[src/rtl/libfpga_common.sv]
// rtl/libfpga_common.sv - shared constant helpers for the fpga library
// Purpose: elaboration-time helpers shared across library blocks.
// Contents: clog2(v) returns the number of bits needed to index v distinct values.
package libfpga_common;

  function automatic int clog2(input int v);
    int r;
    int x;
    r = 0;
    x = v - 1;
    while (x > 0) begin
      r++;
      x = x >> 1;
    end
    return r;
  endfunction

endpackage

[src/rtl/delay_line_stage.sv]
// rtl/delay_line_stage.sv - one {vld, data} register of the programmable delay line
// Purpose: single stage holding a valid bit and W-bit data word.
// Ports:
//   clk, rst_n       clock and asynchronous active-low reset
//   en               load d_* into the stage this cycle
//   flush            clear the valid bit next cycle (data is left alone)
//   d_vld, d_data    stage input
//   q_vld, q_data    stage contents
// Macro: DELAY_LINE_PROG_DATA_RESET_EN gives the data register an asynchronous reset;
//   without it only the valid bit is reset.
module delay_line_stage #(
  parameter int W = 8
) (
  input  logic         clk,
  input  logic         rst_n,
  input  logic         en,
  input  logic         flush,
  input  logic         d_vld,
  input  logic [W-1:0] d_data,
  output logic         q_vld,
  output logic [W-1:0] q_data
);

  // Flush wins over the shift for the valid bit only.
  always_ff @(posedge clk or negedge rst_n) begin
    if (!rst_n) begin
      q_vld <= 1'b0;
    end else if (flush) begin
      q_vld <= 1'b0;
    end else if (en) begin
      q_vld <= d_vld;
    end
  end

`ifdef DELAY_LINE_PROG_DATA_RESET_EN
  always_ff @(posedge clk or negedge rst_n) begin
    if (!rst_n) begin
      q_data <= '0;
    end else if (en) begin
      q_data <= d_data;
    end
  end
`else
  // Data is qualified by q_vld, so it needs no reset.
  always_ff @(posedge clk) begin
    if (en) begin
      q_data <= d_data;
    end
  end
`endif

endmodule

[src/rtl/delay_line_prog.sv]
// rtl/delay_line_prog.sv - runtime-programmable delay line for valid-qualified data
// Purpose: delays {in_vld, in_data} by dly enabled cycles (clamped to MAX_N); dly=0 is a
//   combinational passthrough. en stalls all stages, flush clears all valid bits.
// Ports:
//   clk, rst_n          clock and asynchronous active-low reset
//   en                  advance all stages this cycle
//   flush               synchronous clear of every stage valid bit; drops the input item
//   dly [SELW]          selected delay, values above MAX_N clamp to MAX_N
//   in_vld, in_data     input item
//   out_vld, out_data   item at the selected tap
//   busy                any stage before the tap (0..dly_eff-1) holds a valid item
// Macro: DELAY_LINE_PROG_DATA_RESET_EN resets the data registers too (see delay_line_stage).
module delay_line_prog
  import libfpga_common::*;
#(
  parameter  int W     = 8,
  parameter  int MAX_N = 8,
  localparam int SELW  = clog2(MAX_N + 1)
) (
  input  logic            clk,
  input  logic            rst_n,
  input  logic            en,
  input  logic            flush,
  input  logic [SELW-1:0] dly,
  input  logic            in_vld,
  input  logic [W-1:0]    in_data,
  output logic            out_vld,
  output logic [W-1:0]    out_data,
  output logic            busy
);

  logic [MAX_N-1:0] vld_s;
  logic [W-1:0]     data_s [MAX_N];
  logic [SELW-1:0]  dly_eff;

  for (genvar g = 0; g < MAX_N; g++) begin : g_stage
    if (g == 0) begin : g_head
      delay_line_stage #(.W(W)) u_stage (
        .clk    (clk),
        .rst_n  (rst_n),
        .en     (en),
        .flush  (flush),
        .d_vld  (in_vld),
        .d_data (in_data),
        .q_vld  (vld_s[g]),
        .q_data (data_s[g])
      );
    end else begin : g_body
      delay_line_stage #(.W(W)) u_stage (
        .clk    (clk),
        .rst_n  (rst_n),
        .en     (en),
        .flush  (flush),
        .d_vld  (vld_s[g-1]),
        .d_data (data_s[g-1]),
        .q_vld  (vld_s[g]),
        .q_data (data_s[g])
      );
    end
  end

  assign dly_eff = (dly > SELW'(MAX_N)) ? SELW'(MAX_N) : dly;

  // Tap k>=1 reads stage k-1; tap 0 is the raw input, masked by flush since that
  // item is being dropped this cycle.
  always_comb begin
    out_vld  = in_vld & ~flush;
    out_data = in_data;
    for (int i = 0; i < MAX_N; i++) begin
      if (dly_eff == SELW'(i + 1)) begin
        out_vld  = vld_s[i];
        out_data = data_s[i];
      end
    end
  end

  // Only stages up to and including the tap stage count as in flight.
  always_comb begin
    busy = 1'b0;
    for (int i = 0; i < MAX_N; i++) begin
      if (SELW'(i) < dly_eff) begin
        busy = busy | vld_s[i];
      end
    end
  end

endmodule

[config.mk]
export PLATFORM = asap7
export DESIGN_NAME = delay_line_prog
export DESIGN_NICKNAME = d
export VERILOG_FILES = /design/src/rtl/libfpga_common.sv /design/src/rtl/delay_line_stage.sv /design/src/rtl/delay_line_prog.sv
export SDC_FILE = /design/constraint.sdc
export NUM_CORES = 1
export LEC_CHECK = 0
export BUFFER_PORTS_ARGS = -buffer_cell BUFx4_ASAP7_75t_R
export CAP_MARGIN = 30
export CORE_MARGIN = 1
export CORE_UTILIZATION = 45
export CORNER = WC
export CTS_CLUSTER_SIZE = 16
export DETAILED_ROUTE_END_ITERATION = 10
export SYNTH_ARGS = -nofsm -noshare
export SYNTH_HDL_FRONTEND = slang
export SYNTH_SLANG_ARGS = --single-unit
[constraint.sdc]
# times in ps, capacitances in fF
create_clock -name clk -period 483 [get_ports clk]
set_input_delay 96.6 -clock clk [delete_from_list [all_inputs] [get_ports clk]]
set_output_delay 96.6 -clock clk [all_outputs]
set_load 2 [all_outputs]
==> flow_summary.toml, run 1 <==
[clock_network]
cts_tree = "built"
cts.reportedPaths.clkPinSlew_ps = 34
cts_root_buf = "BUFx4"
cts_num_sinks = 72
clk_latency_ps = 93
cts_made_buffers = 9
cts_buffer_depth = 2
htree_num_levels = 3

[hold_path]
hold_path.class = "in2async"

[floorplan]
io_pins = 27
core_area_um2 = 118
rows = 40
die_w_um = 13.0
die_y_um = 13.0
start_util_pct = 46.2
dieArea_um2 = 170

[yosys]
ys_ff_latch = 72
synth_top_area_share_pct = 34.1
synth_cells = 431
synth.avg_cell_area_um2 = 0.127
synth_area_leaders = "DFFHQNx1 34%, OA21x2 13%, NAND2x1 10%"
synth.distinct_cells = 30
yosysWarnings = 1
yosysTopAreaCell = "DFFHQNx1"
ys_seq_area_share_pct = 39.7
synth.cell_area_um2 = 54.7

[timing]
fin_ws_ps = -33.5
rsz0062_at_grt = "true"
slew_violations = 0
slew-limit-headroom_pct = 52.1
finalSetupViolCount = 9
layout_min_cycle_time_ps = 517
period_share_pct = 107
finalHoldViolations = 0
worstMarginPinSlew_ps = 153
fmax_ghz = 1.94
skew_ps = 6.38

[route]
drt-initial-drc-count = 65
drcViolationCount = 0
post_drt_wl_per_cell_um = 1.80
vias = 3833
first_pass_iters = 4
via_per_inst = 6.70
wirelength_mm = 1.03
drtAntennaViolNets = 0

[job]
maxCapViolations = 0

[setup_path]
path_class = "reg2out"
cp-start-kind = "flop"
worstPathArrival_ps = 420
rr_startpoint = "g_stage[4].g_body.u_stage.q_vld"
worst-r2r-cell-count = 4
critPathMaxFanout = 2
critPathRequiredTime_ps = 386
r2r_end = "g_stage[5].g_body.u_stage.q_vld"
worst-r2r-setup-slack_ps = 226
cp-end-kind = "output pin"

[layout]
post-route-cell-area_um2 = 63.6
syn2layout_area_growth_pct = 16.2
antennaDiodeCount = 0
fin_nets = 504
final_layout_size_suffix_gt1_share_pct = 43.3
fillers = 632

[pwr]
vdd_drop_max_mv = 2.64
cellLeakagePower_nw = 723
p_per_area_nw_per_um2 = 5790
p_total_mw = 0.368

[grt]
grt_pass1_vias = 3392
grt_max_degree = 34
gr-total-overflow = 0
grt_usage_pct = 7.75
grt_pass1_wl_mm = 1.64

[placed_design]
dp.final_hpwl_um = 730
port_buffers = 26
placed_area_um2 = 59.3
place_congestion = 0.540

[status]
outcome = "finished with violations"
failed_checks = "negative setup slack"
-- cell usage in the layout, fill, tap and decap left out, drive strengths merged, types with 9 or more instances in the layout --
| cell type | count |
|---|---|
| BUF | 88 |
| OA21 | 68 |
| NAND2 | 65 |
| DFFHQN | 64 |
| INV | 43 |
| AO21 | 36 |
| NOR2 | 18 |
| AND2 | 17 |
| OA211 | 14 |
| AND3 | 11 |
| OA22 | 9 |
-- routing by layer --
metal / vias up / wire [um] / global-route usage [%]
M1: 1558 / - / -
M2: 2092 / 474 / 19.4
M3: 156 / 458 / 13.9
M4: 25 / 67 / 1.99
M5: 2 / 30 / 3.02
M6: 0 / 0 / 0
M7: - / 0 / 0
-- layout make-up --
| cell class | count | area [um^2] | share of cell area, % |
|---|---|---|---|
| tie cells | 8 | 0.350 | 0.550 |
| repair buffers | 75 | 7.32 | 11.5 |
| well taps | 80 | 2.33 | 3.67 |
| clock inverters | 3 | 0.248 | 0.390 |
| inverters | 40 | 1.79 | 2.82 |
| flip-flops and latches | 72 | 21.7 | 34.1 |
| multi-input cells | 281 | 28.1 | 44.2 |
| clock buffers | 13 | 1.71 | 2.68 |
-- critical path, stage by stage, from the launching register on --
cell and delay [ps]:
DFFASRHQNx1 97, OR2x2 43, AO32x1 41, AO221x1 47
AO221x1 48, NAND2x1 22, BUFx4f 30
-- where the power goes --
part | internal (mW) | total, mW | switching [mW]
Sequential | 0.160 | 0.173 | 0.0134
Combinational | 0.0510 | 0.0900 | 0.0385
Clock | 0.0547 | 0.105 | 0.0503
Total | 0.265 | 0.368 | 0.102
-- cell usage after synthesis --
cell type,n
OAI21x1,8
INVx1,39
AO221x1,2
BUFx4f,1
BUFx3,3
OA21x2,68
OA211x2,14
BUFx6f,4
DFFHQNx1,64
AND4x1,1
AOI21x1,8
TIEHIx1,1
AO21x1,36
AND2x2,16
INVx2,1
OA22x2,9
AND3x1,11
NOR2x2,1
OR2x2,2
NAND2x2,2
OR4x1,5
NAND2x1,63
AND2x4,1
AO222x2,4
AO32x1,6
BUFx12f,1
DFFASRHQNx1,8
NOR2x1,16
OR3x1,7
BUFx2,29
-- worst max path at each step --
stage / end / cells past startpoint / from / slack (ps)
after detailed placement: out_data[1] / 9 / dly[3] / -48
after floorplan: out_data[0] / 8 / dly[3] / 17
after CTS: out_vld / 6 / g_stage[1].g_body.u_stage.q_vld / -39
final: out_vld / 6 / g_stage[1].g_body.u_stage.q_vld / -34
after global placement: out_data[4] / 8 / dly[1] / -49
after global routing: out_vld / 6 / g_stage[1].g_body.u_stage.q_vld / -51
-- state kept, by name, summed over array words and instances, names as in the netlist --
| register | cells |
|---|---|
| g_stage.g_body.u_stage.q_vld | 7 |
| g_stage.g_head.u_stage.q_vld | 1 |
| g_stage.g_head.u_stage.q_data | 8 |
| g_stage.g_body.u_stage.q_data | 56 |
-- stage by stage --
| step | setup WS, ps | util [%] | hold WS (ps) | setup TNS [ps] | cells |
|---|---|---|---|---|---|
| floorplan | 17.3 | - | 68.4 | 0 | 438 |
| detailed placement | -48.0 | 50.1 | 86.6 | -440 | 537 |
| global placement | -49.2 | 50.1 | 85.8 | -436 | 537 |
| finish | -33.5 | 53.7 | 23.1 | -168 | 572 |
| global route | -51.2 | 53.7 | 15.4 | -335 | 572 |
| CTS | -39.4 | 53.5 | 20.0 | -208 | 569 |
-- cells by family after synthesis --
kind of cell           share of synthesized area [%]
AOI/OAI and AO/OA                               30.3
and+or+nand+nor                                 20.6
buffers and inverters                           9.33
DFF                                             39.7
other                                         0.0800
-- timing repair --
item | CTS | global route
gates cloned | 1 | 0
endpoints found under the hold margin | 8 | 0
setup endpoints to repair | 10 | 10
setup buffers | 14 | 3
hold buffers | 1 | 0
pin swaps | 30 | 8
gates resized for setup | 36 | 1
Note: power is estimated with default switching activity, not from simulation.
==> run 2, diff against run 1 <==
- ABC_AREA: unset -> 1
==> run 2 against run 1 <==
Effect of this change:
- clock skew increased by 0.18 ps
- the flow still finishes with violations (negative setup slack)
- combinational power is 5.0% lower
- fmax is 5.3% higher
- critical path type is now in2out
- hold slack worse by 0.27 ps
- core utilization is 2.9 points higher
- die area grew 1.9%
==> flow_summary.toml, run 2 <==
[setup_path]
cp-start-kind = "input port"
cp-end-kind = "output pin"
crit_slowest_cell = "OR3x1"
critPathMaxStageDelay_ps = 58
worst-r2r-setup-slack_ps = 240
path_class = "in2out"
cpMostUsedCell = "OAI21x1"
r2r_end = "g_stage[1].g_body.u_stage.q_vld"
rr_startpoint = "g_stage[0].g_head.u_stage.q_vld"
cp_cell_sequence = "BUFx12f -> INVx5 -> NAND2x2 -> OR3x1 -> BUFx6f -> OAI21x1 -> AOI21x1 -> OAI21x1 -> AOI21x1 -> OAI21x1 -> BUFx6f"
path_buf_inv = 4
critPathRequiredTime_ps = 386
critPathTopFamily = "compound AO/OA/AOI/OAI gates"
worst-r2r-cell-count = 4
critPathMaxFanout = 5
worstPathArrival_ps = 394

[route]
via_per_inst = 6.09
drtAntennaViolNets = 0
drcViolationCount = 0
wirelength_mm = 1.03
vias = 3734
drt-initial-drc-count = 104
post_drt_wl_per_cell_um = 1.69
first_pass_iters = 4

[job]
maxCapViolations = 0

[timing]
fin_ws_ps = -7.60
finalSetupViolCount = 6
slew_violations = 0
fmax_ghz = 2.04
period_share_pct = 102
skew_ps = 6.56
layout_min_cycle_time_ps = 491
worstMarginPinSlew_ps = 227
timing.setup.tns_ps = -14.9
slew-limit-headroom_pct = 29.1
rsz0062_at_grt = "true"
finalHoldViolations = 0

[placed_design]
place_congestion = 0.567
dp.final_hpwl_um = 720
port_buffers = 26
placed_area_um2 = 62.0
dp.cells = 573

[layout]
largest_register = "g_stage.g_body.u_stage.q_data"
syn2layout_area_growth_pct = 21.2
fillers = 670
reg_top3 = "g_stage.g_body.u_stage.q_data (56), g_stage.g_head.u_stage.q_data (8), g_stage.g_body.u_stage.q_vld (7)"
post-route-cell-area_um2 = 67.7
layout_commonest_cell = "AO21x1"
final_cell_mix = "84 x AO21x1, 71 x NOR2x1, 64 x DFFHQNx1"
final_cells = 613
largest_register_ffs = 56
final_layout_size_suffix_gt1_share_pct = 27.4
fin_nets = 545
antennaDiodeCount = 0

[floorplan]
core_area_um2 = 120
die_w_um = 13.1
io_pins = 27
die_y_um = 13.1
dieArea_um2 = 173
start_util_pct = 46.7
rows = 40

[grt]
grt_pass1_vias = 3446
grt_usage_pct = 7.70
gr-total-overflow = 0
grt_pass1_wl_mm = 1.71
grt_max_degree = 53

[yosys]
synth.cell_area_um2 = 55.9
synth.avg_cell_area_um2 = 0.124
synth.distinct_cells = 27
ys_seq_area_share_pct = 38.8
synth_cells = 452
synthArstFlopShare_pct = 11.1
yosysTopAreaCell = "DFFHQNx1"
yosysWarnings = 1
yosysMostFrequentCell = "AO21x1"
synth_top_area_share_pct = 33.4
synth_area_leaders = "DFFHQNx1 33%, AO21x1 13%, NOR2x1 11%"
ys.flop_type = "DFFHQNx1"
ys_ff_latch = 72
synth_commonest_cells = "84 x AO21x1, 73 x NOR2x1, 64 x DFFHQNx1"

[clock_network]
cts_num_sinks = 72
cts_tree = "built"
cts_root_buf = "BUFx4"
cts_buffer_depth = 2
htree_num_levels = 3
cts_made_buffers = 9
cts.reportedPaths.clkPinSlew_ps = 35
clk_latency_ps = 93

[pwr]
p_total_mw = 0.356
p_per_area_nw_per_um2 = 5260
cellLeakagePower_nw = 809
vdd_drop_max_mv = 3.78

[hold_path]
hold_path.class = "in2async"

[status]
failed_checks = "negative setup slack"
outcome = "finished with violations"
-- run 2: cell types whose count changed after synthesis, moves of 7 or more --
cell,previous run,this run
AO21x1,36,84
AOI211x1,0,9
AOI21x1,8,35
BUFx2,29,18
INVx1,39,60
NAND2x1,63,5
NOR2x1,16,73
OA211x2,14,1
OA21x2,68,2
OA22x2,9,0
OAI21x1,8,38
OR2x2,2,9
-- run 2: worst max-delay path by stage --
stage / startpoint / end / slack [ps] / cells after the start
finish: dly[3] / out_data[2] / -8 / 11
global route: g_stage[1].g_body.u_stage.q_vld / out_vld / -29 / 8
CTS: dly[3] / out_data[2] / -12 / 11
detailed placement: dly[1] / out_data[6] / -41 / 11
global placement: dly[1] / out_data[6] / -39 / 11
floorplan: dly[2] / out_data[0] / 34 / 9
-- run 2: worst reg2reg max path: cells and delay by family (launching register included) --
kind	cells	stage delay, ps
DFF	1	105
buffers and inverters	2	54
and+or+nand+nor	1	36
AOI/OAI and AO/OA	1	25
-- run 2: power by group --
group          switching, mW  internal [mW]  leakage (nW)
Sequential            0.0128          0.157           203
Combinational         0.0420         0.0429           573
Clock                 0.0502         0.0505          32.4
-- run 2: logic make-up after synthesis --
family	share of synthesized area, %
AOI/OAI and AO/OA	33.0
buffers and inverters	9.26
other	0.0783
and+or+nand+nor	18.8
DFF	38.8
-- run 2: layer usage --
| layer | vias to the layer above | GRT usage, % | routed length (um) |
|---|---|---|---|
| M7 | - | 0 | 0 |
| M6 | 0 | 0 | 0 |
| M5 | 0 | 2.82 | 30 |
| M4 | 31 | 1.94 | 46 |
| M3 | 118 | 13.8 | 471 |
| M2 | 1969 | 19.3 | 485 |
| M1 | 1616 | - | - |
-- run 2: metrics by stage --
step / hold slack, ps / setup slack (ps) / utilization [%]
2_1_floorplan: 68.4 / 33.7 / -
3_3_place_gp: 76.4 / -38.9 / 51.8
3_5_place_dp: 77.6 / -40.5 / 51.8
4_1_cts: 19.1 / -11.5 / 56.0
5_1_grt: 15.6 / -29.2 / 56.6
6_report: 22.9 / -7.60 / 56.6
-- run 2: what timing repair did --
action | 4_1_cts | 5_1_grt
setup buffers | 10 | 8
endpoints found under the setup margin | 10 | 10
resized for setup | 57 | 10
hold buffers | 1 | 0
hold endpoints to repair | 8 | 0
gates cloned | 5 | 0
pin swaps | 15 | 3
-- run 2: layout make-up --
class | count | area [um^2] | share of cell area, %
Multi-Input combinational cell | 291 | 29.8 | 44.1
Sequential cell | 72 | 21.7 | 32.0
Timing Repair Buffer | 83 | 8.62 | 12.7
Inverter | 63 | 3.02 | 4.46
Tap cell | 80 | 2.33 | 3.45
Clock buffer | 13 | 1.60 | 2.37
Tie cell | 8 | 0.350 | 0.517
Clock inverter | 3 | 0.248 | 0.366
==> run 3, diff against run 2 <==
- clock period: 483 -> 540 ps (I/O delays scaled with it)
==> run 3 against run 2 <==
Effect of this change:
- the flow now finishes without violations
- clock power shrank 4%
- combinational power shrank 19%
- largest power group unchanged
- clock skew is 0.71 ps lower
- total power decreased by 11%
- routed wire length decreased by 2.2%
==> flow_summary.toml, run 3 (synthesis gave the netlist of run 2 again) <==
[pwr]
vdd_drop_max_mv = 3.50
p_switching_mw = 0.0895
p_total_mw = 0.319
cellLeakagePower_nw = 735
p_per_area_nw_per_um2 = 4950
pwr-share-comb_pct = 21.8
intPower_mw = 0.228
clockPowerShare_pct = 30.4
swShare_pct = 28.1
seqPwrFrac_pct = 47.8

[timing]
rsz0062_at_grt = "false"
layout_min_cycle_time_ps = 523
finalHoldViolations = 0
worstMarginPinSlew_ps = 215
slew-limit-headroom_pct = 33.0
skew_ps = 5.85
period_share_pct = 96.8
slew_violations = 0
fmax_ghz = 1.91
finalSetupViolCount = 0

[hold_path]
hold_path.class = "in2async"

[layout]
final_cell_mix = "84 x AO21x1, 71 x NOR2x1, 64 x DFFHQNx1"
largest_register = "g_stage.g_body.u_stage.q_data"
reg_top3 = "g_stage.g_body.u_stage.q_data (56), g_stage.g_head.u_stage.q_data (8), g_stage.g_body.u_stage.q_vld (7)"
syn2layout_area_growth_pct = 15.2
final_layout_size_suffix_gt1_share_pct = 21.5
antennaDiodeCount = 0
fillers = 662
layout_commonest_cell = "AO21x1"
ff_latch_area_um2 = 21.7
fin_nets = 514
final_cells = 582
multi_input_area_um2 = 29.7
largest_register_ffs = 56

[clock_network]
cts_tree = "built"
clk_latency_ps = 91
cts_buffer_depth = 2
cts_num_sinks = 72
cts_root_buf = "BUFx4"
cts.reportedPaths.clkPinSlew_ps = 33
cts_made_buffers = 9
htree_num_levels = 3

[setup_path]
critPathMaxFanout = 7
critPathRequiredTime_ps = 432
cp-end-kind = "output pin"
cp-start-kind = "input port"
worstPathArrival_ps = 415
path_class = "in2out"

[route]
via_per_inst = 6.35
wl_m4_um = 52
highest_layer = "M5"
wirelength_mm = 1.01
post_drt_wl_per_cell_um = 1.74
wl_m3_um = 459
drtAntennaViolNets = 0
drcViolationCount = 0
first_pass_iters = 2
vias = 3695
wl_m2_um = 470
drt-initial-drc-count = 98

[grt]
grt_pass1_wl_mm = 1.66
grt_pass1_vias = 3389
gr-total-overflow = 0
grt_usage_pct = 7.35
grt_max_degree = 53

[floorplan]
io_pins = 27
die_y_um = 13.1
dieArea_um2 = 173
core_area_um2 = 120
rows = 40
start_util_pct = 46.7
die_w_um = 13.1

[job]
maxCapViolations = 0

[status]
outcome = "completed"

[placed_design]
dp.final_hpwl_um = 716
place_congestion = 0.554
dp.cells = 562
port_buffers = 26
==> run 3: cell type report <==
| cell class | instances | area share, % |
|---|---|---|
| inverter | 63 | 4.60 |
| timing repair buffer | 52 | 8.15 |
| multi-input combinational | 291 | 46.2 |
| clock buffer | 16 | 3.19 |
| tap | 80 | 3.62 |
| sequential | 72 | 33.7 |
| tie | 8 | 0.544 |
==> run 3: repair_timing <==
| action | in CTS | in global routing |
|---|---|---|
| setup buffers | 0 | 1 |
| endpoints found under the setup margin | 10 | 9 |
| gates cloned | 1 | 2 |
| endpoints found under the hold margin | 0 | 0 |
| hold buffers | 0 | 0 |
| pin swaps | 4 | 19 |
| gates resized for setup | 10 | 20 |
==> run 3: final timing paths <==
kind / start / cells past startpoint / end / slack [ps]
min: rst_n / 1 / g_stage[0].g_head.u_stage.q_vld / 13
min in group clk: in_data[7] / 2 / g_stage[0].g_head.u_stage.q_data[7] / 58
max reg2reg: g_stage[4].g_body.u_stage.q_vld / 3 / g_stage[5].g_body.u_stage.q_vld / 302
max: dly[0] / 10 / out_data[3] / 17
max in group asynchronous: rst_n / 1 / g_stage[2].g_body.u_stage.q_vld / 507
min reg2reg: g_stage[7].g_body.u_stage.q_data[5] / 1 / g_stage[7].g_body.u_stage.q_data[5] / 78
==> run 3: metal layers <==
layer,track usage (%),vias up
M6,0,0
M3,12.8,135
M2,18.8,1981
M1,-,1554
M5,2.89,0
M4,1.65,25
M7,0,-
==> run 3: power by group through the flow <==
stage / combinational (mW) / clock, mW / sequential [mW]
after detailed placement: 0.0675 / 0 / 0.156
final: 0.0695 / 0.0968 / 0.152
after global placement: 0.0672 / 0 / 0.156
after global routing: 0.0738 / 0.102 / 0.153
after CTS: 0.0683 / 0.0983 / 0.152
after floorplan: 0.0548 / 0 / 0.155
==> run 3: stage by stage <==
step                      setup TNS (ps)  area [um^2]  utilization, %  setup WS, ps  hold WS [ps]
after floorplan                        0         56.2               -          67.9          74.5
after global placement             -72.0         61.0            51.0         -10.6          76.5
after detailed placement            -114         61.0            51.0         -12.6          77.6
after CTS                              0         63.4            53.0         0.740          9.59
after global routing                   0         64.4            53.8          2.81          5.23
final                                  0         64.4            53.8          17.3          13.1
==> run 3: worst max-delay path: stages <==
cell     delay (ps)
BUFx4f           33
INVx4            19
BUFx2            36
NAND2x2          44
INVx3            35
AOI22x1          30
OAI21x1          23
AOI21x1          22
OAI21x1          17
BUFx4            42
